## config.mk

```make
export PLATFORM = asap7
export DESIGN_NAME = str_blit_ctrl
export DESIGN_NICKNAME = d
export VERILOG_FILES = /design/src/rtl/str_blit_ctrl.sv
export SDC_FILE = /design/constraint.sdc
export NUM_CORES = 1
export LEC_CHECK = 0
export BUFFER_PORTS_ARGS = -buffer_cell BUFx2_ASAP7_75t_R
export CORE_MARGIN = 1
export CORE_UTILIZATION = 49
export CORNER = BC
export CTS_CLUSTER_DIAMETER = 30
export DETAILED_ROUTE_END_ITERATION = 10
export PLACE_DENSITY_LB_ADDON = 0.15
export SYNTH_ARGS = -nofsm -noshare
export SYNTH_HDL_FRONTEND = slang
export SYNTH_SLANG_ARGS = --single-unit
export TNS_END_PERCENT = 100
```

## constraint.sdc

```tcl
# times in ps, capacitances in fF
create_clock -name clk_i -period 265 [get_ports clk_i]
set_clock_uncertainty 20 [all_clocks]
set_input_delay 53 -clock clk_i [delete_from_list [all_inputs] [get_ports clk_i]]
set_output_delay 53 -clock clk_i [all_outputs]
set_load 2 [all_outputs]
```

## src/rtl/str_blit_ctrl.sv

```systemverilog
// String blitter: walks a row of glyphs from a glyph ROM and emits one registered pixel per raster pixel.
// Optional STR_BLIT_SCALE2_EN doubles every glyph pixel horizontally and vertically.
module str_blit_ctrl #(
    parameter int width_p      = 32,
    parameter int rows_p       = 64,
    parameter int glyphs_p     = 4,
    parameter int addr_width_p = 8
) (
    input  logic                    clk_i,
    input  logic                    reset_i,
    input  logic                    frame_start_i,
    input  logic                    enable_i,
    input  logic [9:0]              origin_x_i,
    input  logic [9:0]              origin_y_i,
    input  logic                    pix_en_i,
    input  logic [9:0]              x_i,
    input  logic [9:0]              y_i,
    output logic [addr_width_p-1:0] rom_addr_o,
    input  logic [width_p-1:0]      rom_data_i,
    output logic                    pixel_o,
    output logic                    active_o,
    output logic                    line_done_o
);

`ifdef STR_BLIT_SCALE2_EN
    localparam int S = 2;
`else
    localparam int S = 1;
`endif
    localparam int CW = (width_p  > 1) ? $clog2(width_p)  : 1;
    localparam int GW = (glyphs_p > 1) ? $clog2(glyphs_p) : 1;
    localparam int RW = (rows_p   > 1) ? $clog2(rows_p)   : 1;
    localparam logic [CW-1:0] COL_LAST = CW'(width_p - 1);
    localparam logic [GW-1:0] GLY_LAST = GW'(glyphs_p - 1);
    localparam logic [10:0]   Y_SPAN   = 11'(rows_p * S);

    typedef enum logic [1:0] {IDLE, ACTIVE, LINE_END} state_t;

    state_t          state_q;
    logic [9:0]      ox_q, oy_q;
    logic            en_q;
    logic [GW-1:0]   glyph_q;
    logic [CW-1:0]   col_q;
    logic [RW-1:0]   row_q;

    logic [9:0]      dy;
    logic            y_in, entry, is_act, emit;
    logic [RW-1:0]   row_y, cur_row;
    logic [GW-1:0]   cur_glyph, glyph_nxt;
    logic [CW-1:0]   cur_col, col_nxt;
    logic            col_step, col_wrap, last_pix, pix_bit;

    assign dy     = y_i - oy_q;
    assign y_in   = (y_i >= oy_q) && ({1'b0, dy} < Y_SPAN);
    assign row_y  = RW'(dy >> (S - 1));
    assign is_act = (state_q == ACTIVE);
    assign entry  = (state_q == IDLE) && pix_en_i && en_q && (x_i == ox_q) && y_in;
    assign emit   = pix_en_i && (is_act || entry);

    // Outside ACTIVE the counters read as zero so the ROM word for the first pixel is ready on the entry cycle.
    assign cur_glyph = is_act ? glyph_q : '0;
    assign cur_col   = is_act ? col_q   : '0;
    assign cur_row   = is_act ? row_q   : row_y;

    assign rom_addr_o = addr_width_p'(cur_glyph) * addr_width_p'(rows_p) + addr_width_p'(cur_row);

`ifdef STR_BLIT_SCALE2_EN
    logic sub_q;
    logic cur_sub;
    assign cur_sub  = is_act ? sub_q : 1'b0;
    assign col_step = cur_sub;
`else
    assign col_step = 1'b1;
`endif

    assign col_wrap  = col_step && (cur_col == COL_LAST);
    assign last_pix  = col_wrap && (cur_glyph == GLY_LAST);
    assign col_nxt   = !col_step ? cur_col : (col_wrap ? '0 : cur_col + CW'(1));
    assign glyph_nxt = col_wrap ? cur_glyph + GW'(1) : cur_glyph;
    assign pix_bit   = rom_data_i[COL_LAST - cur_col];

    always_ff @(posedge clk_i) begin
        if (reset_i) begin
            state_q     <= IDLE;
            ox_q        <= '0;
            oy_q        <= '0;
            en_q        <= 1'b0;
            glyph_q     <= '0;
            col_q       <= '0;
            row_q       <= '0;
            pixel_o     <= 1'b0;
            active_o    <= 1'b0;
            line_done_o <= 1'b0;
`ifdef STR_BLIT_SCALE2_EN
            sub_q       <= 1'b0;
`endif
        end else if (frame_start_i) begin
            state_q     <= IDLE;
            ox_q        <= origin_x_i;
            oy_q        <= origin_y_i;
            en_q        <= enable_i;
            glyph_q     <= '0;
            col_q       <= '0;
            row_q       <= '0;
            pixel_o     <= 1'b0;
            active_o    <= 1'b0;
            line_done_o <= 1'b0;
`ifdef STR_BLIT_SCALE2_EN
            sub_q       <= 1'b0;
`endif
        end else begin
            pixel_o     <= 1'b0;
            active_o    <= 1'b0;
            line_done_o <= 1'b0;
            if (emit) begin
                pixel_o  <= pix_bit;
                active_o <= 1'b1;
                if (!is_act)
                    row_q <= row_y;
                if (last_pix) begin
                    state_q <= LINE_END;
                    glyph_q <= '0;
                    col_q   <= '0;
                end else begin
                    state_q <= ACTIVE;
                    glyph_q <= glyph_nxt;
                    col_q   <= col_nxt;
                end
`ifdef STR_BLIT_SCALE2_EN
                sub_q <= last_pix ? 1'b0 : ~cur_sub;
`endif
            end else if (state_q == LINE_END) begin
                line_done_o <= 1'b1;
                state_q     <= IDLE;
            end
        end
    end

endmodule

```

==> flow_metrics.tcl, run 1 <==
set metrics [dict create \
    regToRegEndpoint "col_q[2]" \
    dpl_cell_area_sq_um 53.98 \
    rsz0062_at_grt "true" \
    multiInputGateArea_sq_um 29.73 \
    drc 0 \
    synth_most_common_cell "DFFHQNx1" \
    synthArstFlopShare_pct 0 \
    status "finished with violations" \
    die_w_um 11.41 \
    endpoint "rom_addr_o[4]" \
    cts_made_buffers 5 \
    cts_root_buffer "BUFx2" \
    m2_usage_pct 17.62 \
    dp_hpwl_um 715 \
    dieHeight_um 11.41 \
    drive_gt1_share_pct 52.70 \
    clkTransAtPathRegs_ps 28 \
    p_int_w 0.0004094 \
    syn_area_per_cell_sq_um 0.1246 \
    num-fill-cells 511 \
    path_max_fanout 2 \
    routed_wl_um 915 \
    dr.pass1.iters 4 \
    netlist_instances 348 \
    routed-via-count 3637 \
    grt_pass1_wl_um 1495 \
    drt_iter0_drc 64 \
    die-area_sq_um 130.1 \
    worst_setup_path_end_kind "output port" \
    cts_sinks 39 \
    setup_slack_ps -46.62 \
    worstHoldPathType "in2reg" \
    worstMarginPinSlew_ps 79.48 \
    drv_slew 0 \
    violations "setup timing" \
    clock.fmax_mhz 3209 \
    ys_warn_count 1 \
    crit_arrival_ps 239 \
    htreeDepth 2 \
    use_m4_pct 2.885 \
    use_m3_pct 16.76 \
    netlist_area_sq_um 43.36 \
    clockBufferDepth 2 \
    final_nets 559 \
    fin_setup_tns_ps -747.4 \
    worstPathRequired_ps 192 \
    synth_area_leaders "DFFHQNx1 (26%), NAND2x1 (6.7%), NOR2x1 (6.7%), OA21x2 (5.6%), XOR2x2 (5.2%)" \
    grt_usage_pct 8.449 \
    placed_cells 527 \
    coreArea_sq_um 85.76 \
    yosysSeqAreaShare_pct 26.23 \
    antenna_cells 0 \
    synth_ff_type "DFFHQNx1" \
    maxSlewHeadroom_pct 75.16 \
    routedWlPerCell_um 1.664 \
    startpoint_type "flip-flop" \
    synth_cell_type_count 40 \
    leakagePower_nw 36.97 \
    regArea_sq_um 11.39 \
    seq_power_share_pct 40.5 \
    boundaryPins 88 \
    reg2reg_depth 11 \
    start_util_pct 50.56 \
    insertion_delay_ps 40 \
    power_density_nw_per_um2 10160 \
    pwr-share-clk_pct 23.4 \
    r2r_start "oy_q[0]" \
    yosysTopAreaCell "DFFHQNx1" \
    grt.busiest_layer "M2" \
    via_per_inst 6.613 \
    cap_violations 0 \
    grt_pass1_vias 3669 \
    hold_ws_ps 13.05 \
    fin_cells 550 \
    gp_congestion 0.5210 \
    overflow 0 \
    yosys-top-cells-count "DFFHQNx1 (39), INVx1 (34), NAND2x1 (33), NOR2x1 (33), OA21x2 (24)" \
    port_buffers 87 \
    synthToLayoutAreaGrowth_pct 30.93 \
    swShare_pct 29.00 \
    setup.worst_path.start "oy_q[0]" \
    ir_drop_v 0.003641 \
    p_sw_w 0.0001673 \
    hold_viol 0 \
    synthesis.nets 426 \
    yosys_register_bits 39 \
    setup_violations 21 \
    fin_crit_sh_pct 117.6 \
    ant_nets 0 \
    std_cell_rows 34 \
    cts_tree "done" \
    grt_max_degree 31 \
    final.min_clock_period_ps 311.6 \
    synth_top_area_share_pct 26.23 \
    final_core_util_pct 66.20 \
    p_comb_share_pct 36.1 \
    reg2reg_slack_ps -38 \
    final_cell_area_sq_um 56.77 \
    path_class "reg2out" \
]
cell families (layout without fill, tap and decap cells):
logic type	Yosys count	count (layout)	share of synthesized area, %
compound gates	90	92	27.17
xor+xnor	23	23	8.574
fa+ha+maj	7	7	2.286
buf+inv	52	184	6.927
flops	39	39	26.23
simple gates	137	137	28.82
layout by cell type, fill, tap and decap left out, types with 8 or more instances in the layout:
cell and instances:
NAND2x1 32, INVx1 30, BUFx2 89, OAI22x1 15, AO21x1 11, AOI211x1 8, DFFHQNx1 38, XOR2x2 14
OR3x1 14, AND4x1 9, AND3x1 14, OA21x2 24, OA211x2 10, BUFx3 57, AND2x2 15, NOR2x1 32
per-stage QoR:
stage	power (W)	setup slack (ps)
detailed placement	0.0004373	-53.71
floorplan	0.0003678	-30.98
global route	0.0005933	-56.69
finish	0.0005767	-46.62
global placement	0.0004358	-49.44
CTS	0.0005703	-47.08
worst max-delay path, cell delays in order, from the launching register on:
cell and delay (ps):
DFFHQNx1 48, NOR2x2 12, FAx1 23, MAJx2 23, MAJx2 18, BUFx3 13, XNOR2x2 23, AO21x1 17
INVx1 7, BUFx3 13
metal layers:
layer / up-vias / wire [um]
M1: 1483 / -
M2: 1900 / 339
M3: 192 / 429
M4: 62 / 79
M5: 0 / 67
M6: 0 / 0
M7: - / 0
flip-flops by register name, summed over array words and instances (netlist names):
name,count
active_o,1
col_q,5
en_q,1
glyph_q,2
line_done_o,1
ox_q,10
oy_q,10
pixel_o,1
row_q,6
state_q,2
timing repair:
action	in CTS	in global routing
endpoints found under the hold margin	0	0
hold buffers	0	0
pin swaps	10	5
gates cloned	1	1
setup buffers	7	7
resized for setup	9	6
endpoints found under the setup margin	24	23
layout make-up:
cell class                      count  share of cell area [%]
Multi-Input combinational cell    259                   52.36
Sequential cell                    39                   20.06
Timing Repair Buffer              142                   20.03
Tap cell                           68                   3.493
Inverter                           34                   2.748
Clock buffer                        8                   1.310
worst min path at each step:
stage	startpoint	end	slack (ps)	cells after the start
after CTS	origin_x_i[4]	ox_q[4]	13	4
after detailed placement	row_q[4]	row_q[4]	15	1
after floorplan	row_q[3]	row_q[3]	14	1
after global routing	origin_y_i[1]	oy_q[1]	12	4
final	origin_x_i[1]	ox_q[1]	13	4
after global placement	row_q[3]	row_q[3]	15	1
power groups by stage:
| stage | sequential, W | combinational, W | clock [W] |
|---|---|---|---|
| after floorplan | 0.000243 | 0.000125 | 0 |
| after global placement | 0.000242 | 0.000194 | 0 |
| after detailed placement | 0.000242 | 0.000195 | 0 |
| after CTS | 0.000233 | 0.000202 | 0.000135 |
| after global routing | 0.000234 | 0.000217 | 0.000142 |
| final | 0.000233 | 0.000208 | 0.000135 |
Power figures use the tool's default switching activity.
==> run 2: changes to the inputs <==
--- a/config.mk
+++ b/config.mk
@@ -6,10 +6,12 @@
 export NUM_CORES = 1
 export LEC_CHECK = 0
 export BUFFER_PORTS_ARGS = -buffer_cell BUFx2_ASAP7_75t_R
+export CORE_ASPECT_RATIO = 1.75
 export CORE_MARGIN = 1
 export CORE_UTILIZATION = 49
 export CORNER = BC
 export CTS_CLUSTER_DIAMETER = 30
+export CTS_CLUSTER_SIZE = 30
 export DETAILED_ROUTE_END_ITERATION = 10
 export PLACE_DENSITY_LB_ADDON = 0.15
 export SYNTH_ARGS = -nofsm -noshare
==> run 2 against run 1 <==
The flow still finishes with violations (setup timing). Cell count grew 4.0%. Power is 9.1% higher. Count of clock-buffer cells in the layout down 2. Critical path depth stayed put. Die area is 1.1% higher. Cell area is 2.1% higher. Non-clock buffer count decreased by 1. Setup slack got worse by 5.6 ps. Fmax is 1.8% lower. First-iteration DRC count down 44%. Highest routed layer unchanged. Worst hold slack lost 3.3 ps. Global-route usage grew 0.75 points.
==> flow_metrics.tcl, run 2 (synthesis gave the netlist of run 1 again) <==
set metrics [dict create \
    status "finished with violations" \
    violations "setup timing" \
    clockBufferDepth 2 \
    dpl_cell_area_sq_um 54.62 \
    dr.pass1.iters 4 \
    final_core_util_pct 67.46 \
    worst_setup_path_end_kind "output port" \
    overflow 0 \
    grt_usage_pct 9.201 \
    cts_sinks 39 \
    cts_tree "done" \
    start_util_pct 50.45 \
    dp_hpwl_um 763.8 \
    fin_setup_tns_ps -788.3 \
    cap_violations 0 \
    coreArea_sq_um 85.95 \
    slowest_delay_ps 46 \
    die_w_um 9.111 \
    grt_pass1_vias 3676 \
    grt_max_degree 25 \
    worstMarginPinSlew_ps 72.21 \
    via_per_inst 6.294 \
    port_buffers 87 \
    grt_pass1_wl_um 1542 \
    crit_slowest_cell "DFFHQNx1" \
    dieHeight_um 14.44 \
    drv_slew 0 \
    final_common_cell "BUFx2" \
    crit_arrival_ps 244 \
    final_nets 559 \
    rsz0062_at_grt "true" \
    routedWlPerCell_um 1.696 \
    htreeDepth 2 \
    layout_common_cells "BUFx2 (82), BUFx3 (56), DFFHQNx1 (38)" \
    clkTransAtPathRegs_ps 22 \
    cts_made_buffers 5 \
    fin_crit_sh_pct 119.7 \
    routed_wl_um 970 \
    gp_congestion 0.5777 \
    routed-via-count 3600 \
    worst-path-buf-inv 3 \
    setup_slack_ps -52.18 \
    final_cell_area_sq_um 57.98 \
    antenna_cells 0 \
    insertion_delay_ps 44 \
    ant_nets 0 \
    worstHoldPathType "in2reg" \
    path_max_fanout 3 \
    drt_iter0_drc 36 \
    startpoint_type "flip-flop" \
    hold_viol 0 \
    boundaryPins 88 \
    leakagePower_nw 37.59 \
    path_class "reg2out" \
    clock.fmax_mhz 3153 \
    setup_violations 22 \
    worstPathRequired_ps 192 \
    maxSlewHeadroom_pct 77.43 \
    final.min_clock_period_ps 317.2 \
    crit_family "compound AO/OA/AOI/OAI gates" \
    die-area_sq_um 131.6 \
    synthToLayoutAreaGrowth_pct 33.73 \
    crit_chain "BUFx3 > OA222x2 > OR3x1 > AO21x1 > XNOR2x2 > AND2x2 > AO21x1 > INVx1 > BUFx3" \
    pre_cts_ws_ps -56.42 \
    reg_top3 "ox_q: 10 flops, oy_q: 10 flops, row_q: 6 flops" \
    cts_root_buffer "BUFx4" \
    drc 0 \
    std_cell_rows 45 \
    num-fill-cells 517 \
    ir_drop_v 0.003405 \
    power_density_nw_per_um2 10850 \
    drive_gt1_share_pct 52.07 \
]
run 2: cell type report:
cell class                 instances  area, sq um  share of cell area [%]
timing repair buffer             141        11.28                   19.46
tap                               90        2.624                   4.526
clock inverter                     2       0.3937                  0.6789
sequential                        39        11.39                   19.64
inverter                          34        1.531                   2.640
clock buffer                       6       0.9477                   1.634
multi-input combinational        260        29.82                   51.42
run 2: worst register-to-register path, stage delays in order (launching register included):
cell	delay, ps
DFFHQNx1	46
NOR2x2	12
FAx1	18
MAJx2	25
MAJx2	21
BUFx3	14
AO32x1	28
AO22x1	20
OR5x1	39
BUFx3	18
OA31x2	19
AO221x1	23
run 2: what timing repair did:
action | CTS | global route
pin swaps | 9 | 8
setup endpoints to repair | 24 | 23
gates resized for setup | 11 | 1
setup buffers | 7 | 5
gates cloned | 2 | 1
hold buffers | 0 | 0
run 2: per-layer routing:
metal	GRT usage, %	share of wire [%]	routed length [um]
M2	15.28	30	295
M3	20.96	54	526
M4	3.215	8.0	78
M5	4.771	7.1	69
M6	0	0	0
M7	0	0	0
run 2: worst paths after layout:
path / start / cells after the start / to / slack [ps]
min reg2reg: row_q[4] / 1 / row_q[4] / 16
max reg2reg: oy_q[0] / 11 / col_q[1] / -40
min: origin_x_i[6] / 4 / ox_q[6] / 10
max: oy_q[0] / 9 / rom_addr_o[5] / -52
run 2: per-stage QoR:
stage,std cells,hold slack [ps],power [W]
after floorplan,348,14.08,0.0003678
after global placement,549,14.94,0.0004351
after detailed placement,549,15.36,0.0004368
after CTS,566,9.983,0.0006287
after global routing,572,8.649,0.0006449
final,572,9.763,0.0006290
run 2: where the power goes:
| part | total [W] | internal, W | switching [W] |
|---|---|---|---|
| combinational | 0.000206 | 0.000120 | 0.0000860 |
| clock | 0.000190 | 0.000101 | 0.0000889 |
| sequential | 0.000233 | 0.000227 | 0.00000598 |
==> run 3: changes to the inputs <==
--- a/config.mk
+++ b/config.mk
@@ -8,7 +8,7 @@
 export BUFFER_PORTS_ARGS = -buffer_cell BUFx2_ASAP7_75t_R
 export CORE_ASPECT_RATIO = 1.75
 export CORE_MARGIN = 1
-export CORE_UTILIZATION = 49
+export CORE_UTILIZATION = 45
 export CORNER = BC
 export CTS_CLUSTER_DIAMETER = 30
 export CTS_CLUSTER_SIZE = 30
==> run 3 against run 2 <==
Cell count increased by 0.52%. Worst hold slack better by 1.6 ps. Combinational power is 2% lower. The run still ends with setup timing unresolved. Largest power group unchanged. Setup slack gained 3.1 ps. Global-route usage down 1.1 points.
==> flow_metrics.tcl, run 3 (synthesis gave the netlist of run 1 again) <==
set metrics [dict create \
    die_w_um 9.420 \
    hold_ws_ps 11.35 \
    std_cell_rows 47 \
    final_common_cell "BUFx2" \
    antenna_cells 0 \
    drv_slew 0 \
    maxSlewHeadroom_pct 66.69 \
    hold_viol 0 \
    reg_top3 "ox_q: 10 flops, oy_q: 10 flops, row_q: 6 flops" \
    boundaryPins 88 \
    clkTransAtPathRegs_ps 19 \
    fin_setup_tns_ps -902.8 \
    violations "setup timing" \
    status "finished with violations" \
    rsz0062_at_grt "true" \
    crit_arrival_ps 325 \
    fin_crit_sh_pct 118.5 \
    dpl_cell_area_sq_um 54.56 \
    dr.pass1.iters 3 \
    final_nets 558 \
    cap_violations 0 \
    ant_nets 0 \
    setup_violations 21 \
    path_class "reg2reg" \
    final.min_clock_period_ps 314.1 \
    port_buffers 87 \
    ir_drop_v 0.002779 \
    routedWlPerCell_um 1.598 \
    drt_iter0_drc 56 \
    startpoint_type "flip-flop" \
    worstHoldPathType "in2reg" \
    dp_hpwl_um 744.7 \
    grt_pass1_vias 3618 \
    dieHeight_um 14.99 \
    power_density_nw_per_um2 10350 \
    setup_slack_ps -49.08 \
    worst_setup_path_end_kind "flip-flop" \
    htreeDepth 2 \
    clock.fmax_mhz 3184 \
    final_cell_area_sq_um 57.34 \
    worstMarginPinSlew_ps 106.6 \
    crit_chain "BUFx3 > NOR2x2 > FAx1 > MAJx2 > MAJx2 > BUFx6f > AOI211x1 > XNOR2x2 > OR5x1 > OA31x2 > BUFx6f > OAI22x1" \
    coreArea_sq_um 93.20 \
    grt_max_degree 43 \
    grt_pass1_wl_um 1504 \
    cts_tree "done" \
    cts_made_buffers 5 \
    crit_slowest_cell "DFFHQNx1" \
    cts_sinks 39 \
    slowest_delay_ps 40 \
    gp_congestion 0.5509 \
    cts_root_buffer "BUFx4" \
    start_util_pct 46.53 \
    overflow 0 \
    leakagePower_nw 37.68 \
    drc 0 \
    via_per_inst 6.157 \
    insertion_delay_ps 43 \
    die-area_sq_um 141.2 \
    grt_usage_pct 8.130 \
    layout_common_cells "BUFx2 (82), BUFx3 (55), DFFHQNx1 (37)" \
    path_max_fanout 8 \
    worstPathRequired_ps 275 \
    routed-via-count 3540 \
    synthToLayoutAreaGrowth_pct 32.25 \
    clockBufferDepth 2 \
    drive_gt1_share_pct 52.18 \
    num-fill-cells 544 \
    routed_wl_um 919 \
]
run 3: changes by cell type in the layout (fill, tap and decap cells not counted), sizes merged:
cell / change
CKINVDC: -1
BUF: +1
OA31: -1
AO31: -1
INV: +1
run 3: worst max-delay path, delay by kind of cell (launching register included):
family | cells | cell delay, ps
compound gates | 3 | 54
xor+xnor | 1 | 28
fa+ha+maj | 3 | 66
buf+inv | 3 | 48
flops | 1 | 40
simple gates | 2 | 42
run 3: final timing paths:
kind            startpoint  endpoint  slack, ps  cells past startpoint
max reg2reg        oy_q[0]  row_q[0]        -49                     12
max                oy_q[0]  row_q[0]        -49                     12
min reg2reg       row_q[3]  row_q[3]         16                      1
min          origin_y_i[7]   oy_q[7]         11                      4
run 3: layer usage:
metal | track usage (%) | routed length [um] | vias to the layer above
M3 | 18.29 | 494 | 175
M1 | - | - | 1476
M4 | 2.455 | 61 | 56
M6 | 0 | 0 | 0
M7 | 0 | 0 | -
M2 | 13.94 | 290 | 1833
M5 | 4.447 | 72 | 0
run 3: cell type report:
class                      instances  area, sq um  area share [%]
clock buffer                       6       0.7436           1.297
clock inverter                     2       0.1750          0.3051
inverter                          34        1.545           2.695
multi-input combinational        258        29.25           51.00
sequential                        39        11.40           19.88
tap                               94        2.741           4.780
timing repair buffer             142        11.49           20.04
run 3: repair_timing:
| action | CTS | global route |
|---|---|---|
| gates resized for setup | 10 | 3 |
| pin swaps | 8 | 3 |
| cloned | 0 | 1 |
| endpoints found under the setup margin | 24 | 23 |
| hold endpoints to repair | 0 | 0 |
| hold buffers | 0 | 0 |
| setup buffers | 9 | 6 |
run 3: report_power, final:
part	internal, W	switching [W]
sequential	0.000228	0.00000593
combinational	0.000118	0.0000823
clock	0.0000758	0.0000831
run 3: metrics by stage:
step | instances | power (W) | worst slack [ps] | util (%)
after global placement | 551 | 0.0004331 | -54.55 | 58.54
after global routing | 575 | 0.0006099 | -54.17 | 61.53
final | 575 | 0.0005933 | -49.08 | 61.53
after floorplan | 348 | 0.0003678 | -30.98 | -
after detailed placement | 551 | 0.0004343 | -57.11 | 58.54
after CTS | 568 | 0.0005941 | -48.04 | 60.81
